<file path="src/rtl/adapter_high_perf.sv">
`default_nettype none
// ============================================================================
// Module  : adapter_high_perf
// Brief   : Low-res opcode/stream responder that sequences the high-perf
//           Dilithium core through KEYGEN and VERIFY commands.
// Rev     : 1.0  initial release
// ============================================================================
module adapter_high_perf #(
    parameter int SEED_WORDS = 8,
    parameter int PK_WORDS   = 328,
    parameter int SK_WORDS   = 640,
    parameter int SIG_WORDS  = 605
) (
    input  logic        clk,
    input  logic        rst,
    input  logic [3:0]  op_in,
    input  logic        op_valid_in,
    output logic        ready_out,
    input  logic [31:0] data_in,
    input  logic        valid_in,
    output logic        ready_rcv_out,
    output logic [31:0] data_out,
    output logic        valid_out,
    input  logic        ready_rcv_in,
    output logic        err,
    output logic        hp_start,
    output logic [1:0]  hp_mode,
    output logic [31:0] hp_data_i,
    output logic        hp_valid_i,
    input  logic        hp_ready_i,
    input  logic [31:0] hp_data_o,
    input  logic        hp_valid_o,
    output logic        hp_ready_o,
    input  logic        hp_done
);

    localparam logic [3:0] c_OP_STOR_SEED = 4'b1111;
    localparam logic [3:0] c_OP_STOR_PK   = 4'b1100;
    localparam logic [3:0] c_OP_STOR_SIG  = 4'b1110;
    localparam logic [3:0] c_OP_KGEN      = 4'b0111;
    localparam logic [3:0] c_OP_LOAD_SK   = 4'b1001;
    localparam logic [3:0] c_OP_LOAD_PK   = 4'b1000;
    localparam logic [3:0] c_OP_PRECOMP   = 4'b0101;
    localparam logic [3:0] c_OP_DIGEST    = 4'b0001;
    localparam logic [3:0] c_OP_VRFY      = 4'b0100;

    localparam logic [4:0] c_S_IDLE       = 5'd0;
    localparam logic [4:0] c_S_KG_SEED    = 5'd1;
    localparam logic [4:0] c_S_KG_W_KGEN  = 5'd2;
    localparam logic [4:0] c_S_KG_EXEC    = 5'd3;
    localparam logic [4:0] c_S_KG_W_LSK   = 5'd4;
    localparam logic [4:0] c_S_KG_DUMP_SK = 5'd5;
    localparam logic [4:0] c_S_KG_W_LPK   = 5'd6;
    localparam logic [4:0] c_S_KG_DUMP_PK = 5'd7;
    localparam logic [4:0] c_S_VF_PK      = 5'd8;
    localparam logic [4:0] c_S_VF_W_SIG   = 5'd9;
    localparam logic [4:0] c_S_VF_SIG     = 5'd10;
    localparam logic [4:0] c_S_VF_W_PRE   = 5'd11;
    localparam logic [4:0] c_S_VF_W_DIG   = 5'd12;
    localparam logic [4:0] c_S_VF_LEN     = 5'd13;
    localparam logic [4:0] c_S_VF_MSG     = 5'd14;
    localparam logic [4:0] c_S_VF_W_VRFY  = 5'd15;
    localparam logic [4:0] c_S_VF_EXEC    = 5'd16;
    localparam logic [4:0] c_S_VF_RESULT  = 5'd17;

    logic [4:0]  state_q, state_d;
    logic [31:0] cnt_q, cnt_d;
    logic        err_q, err_d;
    logic        start_q, start_d;
    logic [1:0]  mode_q, mode_d;
    logic        result_q, result_d;
    logic        done_seen_q, done_seen_d;

    logic        w_op_ready;
    logic        w_op_acc;
    logic        w_in_hs;
    logic        w_out_hs;
    logic        w_cnt_last;
    logic [32:0] w_len_sum;
    logic [31:0] w_msg_words;

    assign w_op_ready = (state_q inside {c_S_IDLE, c_S_KG_W_KGEN, c_S_KG_W_LSK,
                                         c_S_KG_W_LPK, c_S_VF_W_SIG, c_S_VF_W_PRE,
                                         c_S_VF_W_DIG, c_S_VF_W_VRFY});
    assign w_op_acc    = op_valid_in & w_op_ready;
    assign w_in_hs     = valid_in & hp_ready_i;
    assign w_out_hs    = hp_valid_o & ready_rcv_in;
    assign w_cnt_last  = (cnt_q == 32'd1);
    // Byte length rounded up to words; 33 bits so L near 2^32 cannot wrap.
    assign w_len_sum   = {1'b0, data_in} + 33'd3;
    assign w_msg_words = 32'(w_len_sum >> 2);

    always_ff @(posedge clk or posedge rst) begin
        if (rst) begin
            state_q     <= c_S_IDLE;
            cnt_q       <= '0;
            err_q       <= 1'b0;
            start_q     <= 1'b0;
            mode_q      <= 2'd0;
            result_q    <= 1'b0;
            done_seen_q <= 1'b0;
        end else begin
            state_q     <= state_d;
            cnt_q       <= cnt_d;
            err_q       <= err_d;
            start_q     <= start_d;
            mode_q      <= mode_d;
            result_q    <= result_d;
            done_seen_q <= done_seen_d;
        end
    end

    always_comb begin
        state_d     = state_q;
        cnt_d       = cnt_q;
        err_d       = err_q;
        start_d     = 1'b0;
        mode_d      = mode_q;
        result_d    = result_q;
        done_seen_d = done_seen_q;
        case (state_q)
            c_S_IDLE: if (w_op_acc) begin
                if (op_in == c_OP_STOR_SEED) begin
                    start_d = 1'b1;
                    mode_d  = 2'd0;
                    cnt_d   = 32'(SEED_WORDS);
                    state_d = c_S_KG_SEED;
                end else if (op_in == c_OP_STOR_PK) begin
                    start_d = 1'b1;
                    mode_d  = 2'd1;
                    cnt_d   = 32'(PK_WORDS);
                    state_d = c_S_VF_PK;
                end else begin
                    err_d = 1'b1;
                end
            end
            c_S_KG_SEED: if (w_in_hs) begin
                cnt_d = cnt_q - 32'd1;
                if (w_cnt_last) state_d = c_S_KG_W_KGEN;
            end
            c_S_KG_W_KGEN: if (w_op_acc) begin
                if (op_in == c_OP_KGEN) state_d = c_S_KG_EXEC;
                else err_d = 1'b1;
            end
            // First sk word is only observed here; the dump state consumes it.
            c_S_KG_EXEC: if (hp_valid_o) state_d = c_S_KG_W_LSK;
            c_S_KG_W_LSK: if (w_op_acc) begin
                if (op_in == c_OP_LOAD_SK) begin
                    cnt_d   = 32'(SK_WORDS);
                    state_d = c_S_KG_DUMP_SK;
                end else begin
                    err_d = 1'b1;
                end
            end
            c_S_KG_DUMP_SK: if (w_out_hs) begin
                cnt_d = cnt_q - 32'd1;
                if (w_cnt_last) state_d = c_S_KG_W_LPK;
            end
            c_S_KG_W_LPK: if (w_op_acc) begin
                if (op_in == c_OP_LOAD_PK) begin
                    cnt_d       = 32'(PK_WORDS);
                    done_seen_d = 1'b0;
                    state_d     = c_S_KG_DUMP_PK;
                end else begin
                    err_d = 1'b1;
                end
            end
            c_S_KG_DUMP_PK: begin
                if (hp_done) done_seen_d = 1'b1;
                if (w_out_hs) begin
                    cnt_d = cnt_q - 32'd1;
                    if (w_cnt_last) begin
                        state_d = c_S_IDLE;
                        if (!(done_seen_q | hp_done)) err_d = 1'b1;
                    end
                end
            end
            c_S_VF_PK: if (w_in_hs) begin
                cnt_d = cnt_q - 32'd1;
                if (w_cnt_last) state_d = c_S_VF_W_SIG;
            end
            c_S_VF_W_SIG: if (w_op_acc) begin
                if (op_in == c_OP_STOR_SIG) begin
                    cnt_d   = 32'(SIG_WORDS);
                    state_d = c_S_VF_SIG;
                end else begin
                    err_d = 1'b1;
                end
            end
            c_S_VF_SIG: if (w_in_hs) begin
                cnt_d = cnt_q - 32'd1;
                if (w_cnt_last) state_d = c_S_VF_W_PRE;
            end
            c_S_VF_W_PRE: if (w_op_acc) begin
                if (op_in == c_OP_PRECOMP) state_d = c_S_VF_W_DIG;
                else err_d = 1'b1;
            end
            c_S_VF_W_DIG: if (w_op_acc) begin
                if (op_in == c_OP_DIGEST) begin
                    cnt_d   = 32'd1;
                    state_d = c_S_VF_LEN;
                end else begin
                    err_d = 1'b1;
                end
            end
            c_S_VF_LEN: if (w_in_hs) begin
                cnt_d   = w_msg_words;
                state_d = (w_msg_words == 32'd0) ? c_S_VF_W_VRFY : c_S_VF_MSG;
            end
            c_S_VF_MSG: if (w_in_hs) begin
                cnt_d = cnt_q - 32'd1;
                if (w_cnt_last) state_d = c_S_VF_W_VRFY;
            end
            c_S_VF_W_VRFY: if (w_op_acc) begin
                if (op_in == c_OP_VRFY) state_d = c_S_VF_EXEC;
                else err_d = 1'b1;
            end
            c_S_VF_EXEC: if (hp_valid_o) begin
                result_d = hp_data_o[0];
                state_d  = c_S_VF_RESULT;
            end
            c_S_VF_RESULT: if (ready_rcv_in) state_d = c_S_IDLE;
            default: state_d = c_S_IDLE;
        endcase
    end

    always_comb begin
        ready_out     = w_op_ready;
        ready_rcv_out = 1'b0;
        hp_data_i     = '0;
        hp_valid_i    = 1'b0;
        data_out      = '0;
        valid_out     = 1'b0;
        hp_ready_o    = 1'b0;
        case (state_q)
            c_S_KG_SEED, c_S_VF_PK, c_S_VF_SIG, c_S_VF_LEN, c_S_VF_MSG: begin
                hp_data_i     = data_in;
                hp_valid_i    = valid_in;
                ready_rcv_out = hp_ready_i;
            end
            c_S_KG_DUMP_SK, c_S_KG_DUMP_PK: begin
                data_out   = hp_data_o;
                valid_out  = hp_valid_o;
                hp_ready_o = ready_rcv_in;
            end
            c_S_VF_EXEC: hp_ready_o = 1'b1;
            c_S_VF_RESULT: begin
                valid_out = 1'b1;
                data_out  = {31'b0, result_q};
            end
            default: ;
        endcase
    end

    assign err      = err_q;
    assign hp_start = start_q;
    assign hp_mode  = mode_q;

endmodule
`default_nettype wire

</file>
<file path="config.mk">
export PLATFORM = asap7
export DESIGN_NAME = adapter_high_perf
export DESIGN_NICKNAME = d
export VERILOG_FILES = /design/src/rtl/adapter_high_perf.sv
export SDC_FILE = /design/constraint.sdc
export NUM_CORES = 1
export LEC_CHECK = 0
export BUFFER_PORTS_ARGS = -buffer_cell BUFx2_ASAP7_75t_R
export CORE_MARGIN = 0.5
export CORE_UTILIZATION = 55
export CORNER = TC
export CTS_BUF_LIST = BUFx4_ASAP7_75t_R
export DETAILED_ROUTE_END_ITERATION = 6
export PLACE_DENSITY = 0.83
export SYNTH_ARGS = -nofsm -noshare
export SYNTH_HDL_FRONTEND = slang
export SYNTH_SLANG_ARGS = --single-unit
</file>
<file path="constraint.sdc">
# times in ps, capacitances in fF
create_clock -name clk -period 448 [get_ports clk]
set_input_delay 0 -clock clk [delete_from_list [all_inputs] [get_ports clk]]
set_output_delay 0 -clock clk [all_outputs]
set_load 2 [all_outputs]
</file>
==> summary.txt, run 1 <==
Run status
  – Outcome: complete, but fails checks
  – Failing checks: hold timing

Clock tree
  – Root Driver: BUFx4
  – Clock latency on the worst-skew pair: 57 ps
  – H-tree Lvls: 2
  – Clock slew at reported path FFs: 24 ps
  – Inserted Clock Buffers: 5
  – Cells resized by post-CTS repair: 0
  – Clock Sinks: 42
  – CTS tree: built
  – Deepest clock path buffer count: 2

Power
  – Pleak: 0.07107 µW
  – P per Cell Area: 12980 mW/mm²
  – Peak supply drop: 8.260 mV

Detailed routing
  – Wire length per cell: 1.943 µm
  – DR pass1 iterations: 4
  – First DRT Iteration DRCs: 172
  – Antenna-violating nets left: 0
  – WL final: 1650 µm
  – M2 WL: 553 µm
  – DR vias/cell: 7.686
  – DR WL M3: 817 µm
  – M4 routed WL: 220 µm
  – Detailed-route via count: 6525
  – DRC violations left: 0

Critical path
  – Flop2flop setup slack: 52 ps
  – Worst path max stage delay: 92 ps
  – FF-to-FF End: cnt_q[3]
  – Critical path class: flip-flop to flip-flop
  – Worst Setup Start Kind: flip-flop
  – Worst Path Buf+Inv: 2
  – Crit-path max FO: 20
  – Worst path slowest cell: DFFASRHQNx1
  – Most frequent CP cell: OA21x2
  – Worst r2r src: state_q[3]
  – Setup crit end kind: flip-flop
  – WP data arrival: 436 ps
  – Required time worst endpoint: 488 ps
  – Top cell family by delay on the critical path: compound AO/OA/AOI/OAI gates
  – CP Cell Sequence: INVx1, OA211x2, OA21x2, AO211x2, OR3x1, BUFx3, NAND2x1, OA21x2
  – Worst r2r path cells: 8

Timing
  – Post-route clock period utilization: 0.8847
  – Slew @ Worst Pin: 139.5 ps
  – Slew Viols, Final: 0
  – TNS Setup: 0 ps
  – Rel. slew slack: 0.5640
  – Setup violators final: 0
  – Setup Skew: 4.113 ps
  – Final Hold Viols: 7
  – Worst hold slack: -4.592 ps
  – Final min period: 396.3 ps
  – RSZ-0062 raised after global routing: false
  – Max Fclk: 2523 MHz

Floorplanning
  – Die Footprint: 151.9 µm²
  – Height of the die: 12.32 µm
  – Die width: 12.32 µm
  – Placement Rows: 41
  – Starting Density: 0.5672
  – Core area: 124.3 µm²
  – I/O Pins: 149

Synth
  – Synth top area share: 0.2258
  – Sequential share of the synthesized area: 0.2258
  – Area leader, netlist: DFFASRHQNx1
  – Synth Cell Area: 70.52 µm²
  – Synth unique cells: 45
  – Async SR Flop Fraction: 1.000
  – Top post-synthesis cells by area: DFFASRHQNx1 (23%), AND2x2 (11%), AND3x1 (5.6%), AND4x1 (5.1%), XNOR2x2 (4.8%)
  – Post-Synthesis Cells: 579
  – Mean area per synthesized cell: 0.1218 µm²
  – Synth warnings: 1
  – Seq cells post-synth: 42
  – Predominant post-synthesis flop cell: DFFASRHQNx1

Layout
  – P&R area growth vs syn: 21.21%
  – Final #Nets: 842
  – Fraction of layout cells with a size suffix above 1: 0.4759
  – N_diodes: 0
  – Fillers: 657

Global route
  – Total gr overflow: 0
  – Vias in the first global route: 5966
  – GRT Overall Usage: 0.1313
  – Largest net degree at the start of global routing: 43
  – First-pass GRT wire length: 2677 µm
  – M4 usage: 0.02437
  – Busiest layer in global routing: M2
  – Global-route track usage on M3: 0.2701
  – GR Util M2: 0.3159

Placed design
  – I/O Buffers: 147
  – Dpl hpwl: 1259 µm
  – GPL Wtd Cong: 0.6173

Run
  – Max-cap violations: 0

Worst hold path
  – Worst Hold Class: input pin to asynchronous set/reset pin
==> worst reg2reg max path, stage by stage (launching register included) <==
cell         delay, ps
DFFASRHQNx1         92
INVx1               39
OA211x2             55
OA21x2              33
AO211x2             32
OR3x1               30
BUFx3               39
NAND2x1             36
OA21x2              24
==> logic make-up after synthesis <==
logic type,count (synthesis),share of synthesized area
xor+xnor,35,0.08001
other cells,2,0.001240
buf+inv,82,0.07753
simple gates,260,0.3527
compound gates,157,0.2609
flops,42,0.2258
fa+ha+maj,1,0.001861
==> state kept, by name (all words and copies together) (netlist names) <==
| name | flops |
|---|---|
| cnt_q | 32 |
| hp_start | 1 |
| done_seen_q | 1 |
| state_q | 5 |
| err | 1 |
| hp_mode | 1 |
| result_q | 1 |
==> timing repair <==
item                                   4_1_cts  5_1_grt
endpoints found under the hold margin       60        0
hold buffers                                21        0
setup buffers                                0        0
==> stage by stage <==
stage               utilization  setup slack [ps]  total power [µW]  std cells  cell area [µm²]
CTS                      0.6875             55.00              1105        849            85.48
finish                   0.6875             51.67              1110        849            85.48
global route             0.6875             46.18              1149        849            85.48
detailed placement       0.6689             55.56              1036        820            83.16
global placement         0.6689             59.83              1022        820            83.16
floorplan                     -             91.23             911.1        620            72.32
==> placed cells by master (no fill, tap or decap), types with 3 or more instances in the layout <==
cell type    instances
AO22x1               8
AO32x1              16
AND2x2              86
AND5x2               3
INVx1               35
BUFx4                7
XNOR2x2             21
OA21x2              23
AND3x1              45
OR5x1                6
AO221x1              7
XOR2x2              12
OR2x2                7
NOR2x1              12
BUFx3               14
OR4x1                6
TIEHIx1             42
DFFASRHQNx1         42
NOR3x1               3
OR3x1               12
OAI22x1             19
NAND2x1             28
OAI21x1              9
BUFx2              168
AO21x1              36
AND4x1              35
AND5x1              12
AND4x2               3
AOI22x1              6
OA211x2             10
AOI21x1             18
==> how the worst max path moves through the flow <==
| stage | from | endpoint | slack, ps | depth (start not counted) |
|---|---|---|---|---|
| after floorplan | state_q[3] | state_q[0] | 91 | 8 |
| after global placement | state_q[3] | state_q[0] | 60 | 7 |
| after detailed placement | state_q[3] | cnt_q[0] | 56 | 9 |
| after CTS | state_q[3] | state_q[0] | 55 | 7 |
| after global routing | state_q[3] | cnt_q[0] | 46 | 8 |
| final | state_q[3] | cnt_q[3] | 52 | 8 |
==> Yosys cell counts, types with 2 or more instances <==
cell	instances
OAI22x1	19
OR3x1	12
OR2x2	7
NOR2x1	12
AO32x1	16
DFFASRHQNx1	42
OR4x1	6
XNOR2x2	21
AOI22x1	6
NOR3x1	3
OAI21x1	9
BUFx4f	2
BUFx3	8
BUFx2	31
AND5x1	12
OR5x1	6
AND4x2	3
AND2x2	86
INVx1	35
XOR2x2	12
AND5x2	3
AND4x1	35
OA21x2	23
BUFx6f	4
AOI21x1	18
OA211x2	10
NAND2x1	28
AO221x1	7
AND3x1	45
AO21x1	36
AO22x1	8
==> per-layer routing <==
metal	vias to the layer above	share of wire
M1	2446	-
M2	3404	0.34
M3	575	0.50
M4	100	0.13
M5	0	0.036
M6	0	0
M7	-	0
==> power breakdown <==
group,switching (µW),internal (µW)
Clock,36.6,29.0
Sequential,49.3,148
Combinational,466,380
Total,552,558
==> final cells by class <==
class                           count  area, µm²  area share
Inverter                           37      1.691     0.01979
Tie cell                           43      1.881     0.02200
Sequential cell                    42      15.92      0.1863
Timing Repair Buffer              184      13.76      0.1610
Clock buffer                        7     0.7144    0.008358
Tap cell                           82      2.391     0.02797
Multi-Input combinational cell    453      49.05      0.5738
Clock inverter                      1    0.07290   0.0008528
No activity file was read; power rests on OpenSTA's default activity.
==> run 2, diff against run 1 <==
--- a/config.mk
+++ b/config.mk
@@ -7,11 +7,11 @@
 export LEC_CHECK = 0
 export BUFFER_PORTS_ARGS = -buffer_cell BUFx2_ASAP7_75t_R
 export CORE_MARGIN = 0.5
-export CORE_UTILIZATION = 55
+export CORE_UTILIZATION = 50
 export CORNER = TC
-export CTS_BUF_LIST = BUFx4_ASAP7_75t_R
+export CTS_BUF_LIST = BUFx8_ASAP7_75t_R
 export DETAILED_ROUTE_END_ITERATION = 6
-export PLACE_DENSITY = 0.83
+export PLACE_DENSITY = 0.77
 export SYNTH_ARGS = -nofsm -noshare
 export SYNTH_HDL_FRONTEND = slang
 export SYNTH_SLANG_ARGS = --single-unit
==> run 2 against run 1 <==
  * The run now ends clean
  * Fmax fell by 1.5%
  * Critical path depth fell by 1
  * Hold slack improved by 6.6 ps
  * Die area rose by 9.2%
  * Largest cell class unchanged
  * Routed wire length rose by 3.5%
  * Final cell count fell by 1.4%
  * Register-to-register slack got worse by 6 ps
  * Critical endpoint is now cnt_q[22]
==> summary.txt, run 2 (synthesis gave the netlist of run 1 again) <==
Critical path
  – Worst r2r src: cnt_q[0]
  – Worst Setup SP: cnt_q[0]
  – Worst Setup Start Kind: flip-flop
  – Worst path max stage delay: 80 ps (-11 ps)
  – Setup crit end kind: flip-flop
  – CP Cell Sequence: AND5x1, AND4x1, AND4x1, AND4x1, AND3x1, NOR2x1, OAI22x1
  – WP data arrival: 431 ps (-6 ps)
  – Flop2flop setup slack: 46 ps (-6 ps)
  – Critical path class: flip-flop to flip-flop
  – Worst path slowest cell: DFFASRHQNx1
  – Required time worst endpoint: 476 ps (-12 ps)
  – Most frequent CP cell: AND4x1
  – Crit-path max FO: 13 (-35%)

Floorplanning
  – Core area: 137.3 µm² (+10%)
  – Placement Rows: 43 (+4.9%)
  – Starting Density: 0.5136 (-0.05355)
  – Die width: 12.88 µm (+4.5%)
  – I/O Pins: 149 (unchanged)
  – Height of the die: 12.88 µm (+4.5%)
  – Die Footprint: 165.8 µm² (+9.2%)

Layout
  – Commonest non-fill, non-tap cell in the layout: BUFx2
  – Most frequent cells in the layout: BUFx2 (154), AND2x2 (86), AND3x1 (45)
  – Top reg by flops: cnt_q
  – Final #Nets: 827 (-1.8%)
  – P&R area growth vs syn: 20.12%
  – Largest regs: cnt_q: 32 flops, state_q: 5 flops
  – Post-route cell area: 84.71 µm² (-0.90%)
  – Fillers: 760 (+16%)
  – Fraction of layout cells with a size suffix above 1: 0.4647 (-0.01117)
  – N_diodes: 0 (unchanged)
  – Max reg flops: 32 (unchanged)

Placed design
  – I/O Buffers: 147 (unchanged)
  – Dpl hpwl: 1324 µm (+5.2%)
  – Dpl ws: 51.84 ps (-3.723 ps)
  – Dpl cell area: 83.08 µm² (-0.11%)
  – GPL Wtd Cong: 0.6256 (+1.3%)

Run status
  – Outcome: finished clean

Timing
  – Post-route clock period utilization: 0.8980 (+0.01334)
  – Max Fclk: 2486 MHz (-1.5%)
  – TNS Setup: 0 ps (unchanged)
  – Rel. slew slack: 0.5438 (-0.02018)
  – Slew @ Worst Pin: 146.0 ps (+6.458 ps)
  – Setup Skew: 2.922 ps (-1.190 ps)
  – Final min period: 402.3 ps (+5.976 ps)
  – Worst hold slack: 1.962 ps (+6.554 ps)
  – Setup violators final: 0 (unchanged)
  – Final Hold Viols: 0 (-7)
  – RSZ-0062 raised after global routing: false
  – Slew Viols, Final: 0 (unchanged)
  – Final WS setup: 45.69 ps (-5.976 ps)

Global route
  – Total gr overflow: 0 (unchanged)
  – GRT Overall Usage: 0.1241 (-0.007151)
  – Busiest layer in global routing: M2
  – Global-route track usage on M3: 0.2471 (-0.02302)
  – Largest net degree at the start of global routing: 43 (unchanged)
  – First-pass GRT wire length: 2719 µm (+1.6%)
  – M4 usage: 0.02679 (+0.002419)
  – Vias in the first global route: 5848 (-2.0%)
  – GR Util M2: 0.3021 (-0.01374)

Run
  – Max-cap violations: 0 (unchanged)

Clock tree
  – Inserted Clock Buffers: 5 (unchanged)
  – Clock latency on the worst-skew pair: 49 ps (-8 ps)
  – H-tree Lvls: 2 (unchanged)
  – Root Driver: BUFx8
  – Cells resized by post-CTS repair: 0 (unchanged)
  – CTS tree: built
  – Clock Sinks: 42 (unchanged)
  – Deepest clock path buffer count: 2 (unchanged)
  – Clock slew at reported path FFs: 17 ps (-7 ps)

Detailed routing
  – DR pass1 iterations: 4 (unchanged)
  – Antenna-violating nets left: 0 (unchanged)
  – WL final: 1707 µm (+3.5%)
  – Detailed-route via count: 6521 (-0.061%)
  – Wire length per cell: 2.039 µm (+4.9%)
  – DRC violations left: 0 (unchanged)
  – First DRT Iteration DRCs: 198 (+15%)
  – DR vias/cell: 7.791 (+1.4%)

Worst hold path
  – Worst Hold Class: input pin to flip-flop
  – Worst Min Path Start: data_in[18]

Power
  – Peak supply drop: 4.292 mV (-48%)
  – Pleak: 0.07017 µW (-1.3%)
  – P per Cell Area: 13370 mW/mm² (+3.0%)
run 2: changes by cell type in the layout (fill, tap and decap cells not counted), sizes merged:
cell,before,now
BUF,191,175
run 2: per-layer routing:
metal / wire (µm) / vias to the layer above
M3: 831 / 575
M6: 0 / 0
M1: - / 2413
M2: 591 / 3455
M7: 0 / -
M4: 232 / 78
M5: 51 / 0
run 2: cell type report:
cell class / count / area [µm²] / share of cell area
clock buffer: 6 / 1.050 / 0.01239
multi-input combinational: 453 / 49.05 / 0.5790
inverter: 37 / 1.691 / 0.01997
timing repair buffer: 169 / 12.54 / 0.1480
clock inverter: 1 / 0.07290 / 0.0008606
tap: 86 / 2.508 / 0.02960
sequential: 42 / 15.92 / 0.1880
tie: 43 / 1.881 / 0.02220
run 2: power by group:
part	switching (µW)	total, µW	internal [µW]
logic	467	845	378
clock network	37.9	84.3	46.4
registers	54.2	203	149
total	559	1130	573
run 2: repair_timing:
action,4_1_cts,5_1_grt
setup buffers,0,0
setup endpoints to repair,0,0
hold buffers,7,0
endpoints found under the hold margin,47,0
run 2: worst paths after layout:
path | depth (start not counted) | endpoint
max | 7 | cnt_q[22]
min | 4 | cnt_q[16]
max reg2reg | 7 | cnt_q[22]
min reg2reg | 1 | err
max in group asynchronous | 4 | cnt_q[22]
min in group asynchronous | 4 | err
run 2: critical path, delay by kind of cell (launching register included):
kind / cells / cell delay (ps)
AOI/OAI and AO/OA: 1 / 13
DFF: 1 / 80
and+or+nand+nor: 6 / 285
run 2: stage by stage:
| step | total power [µW] | cells | utilization |
|---|---|---|---|
| finish | 1132 | 837 | 0.6170 |
| global route | 1172 | 837 | 0.6170 |
| CTS | 1125 | 837 | 0.6170 |
| detailed placement | 1039 | 823 | 0.6051 |
| global placement | 1026 | 823 | 0.6051 |
| floorplan | 911.1 | 620 | - |
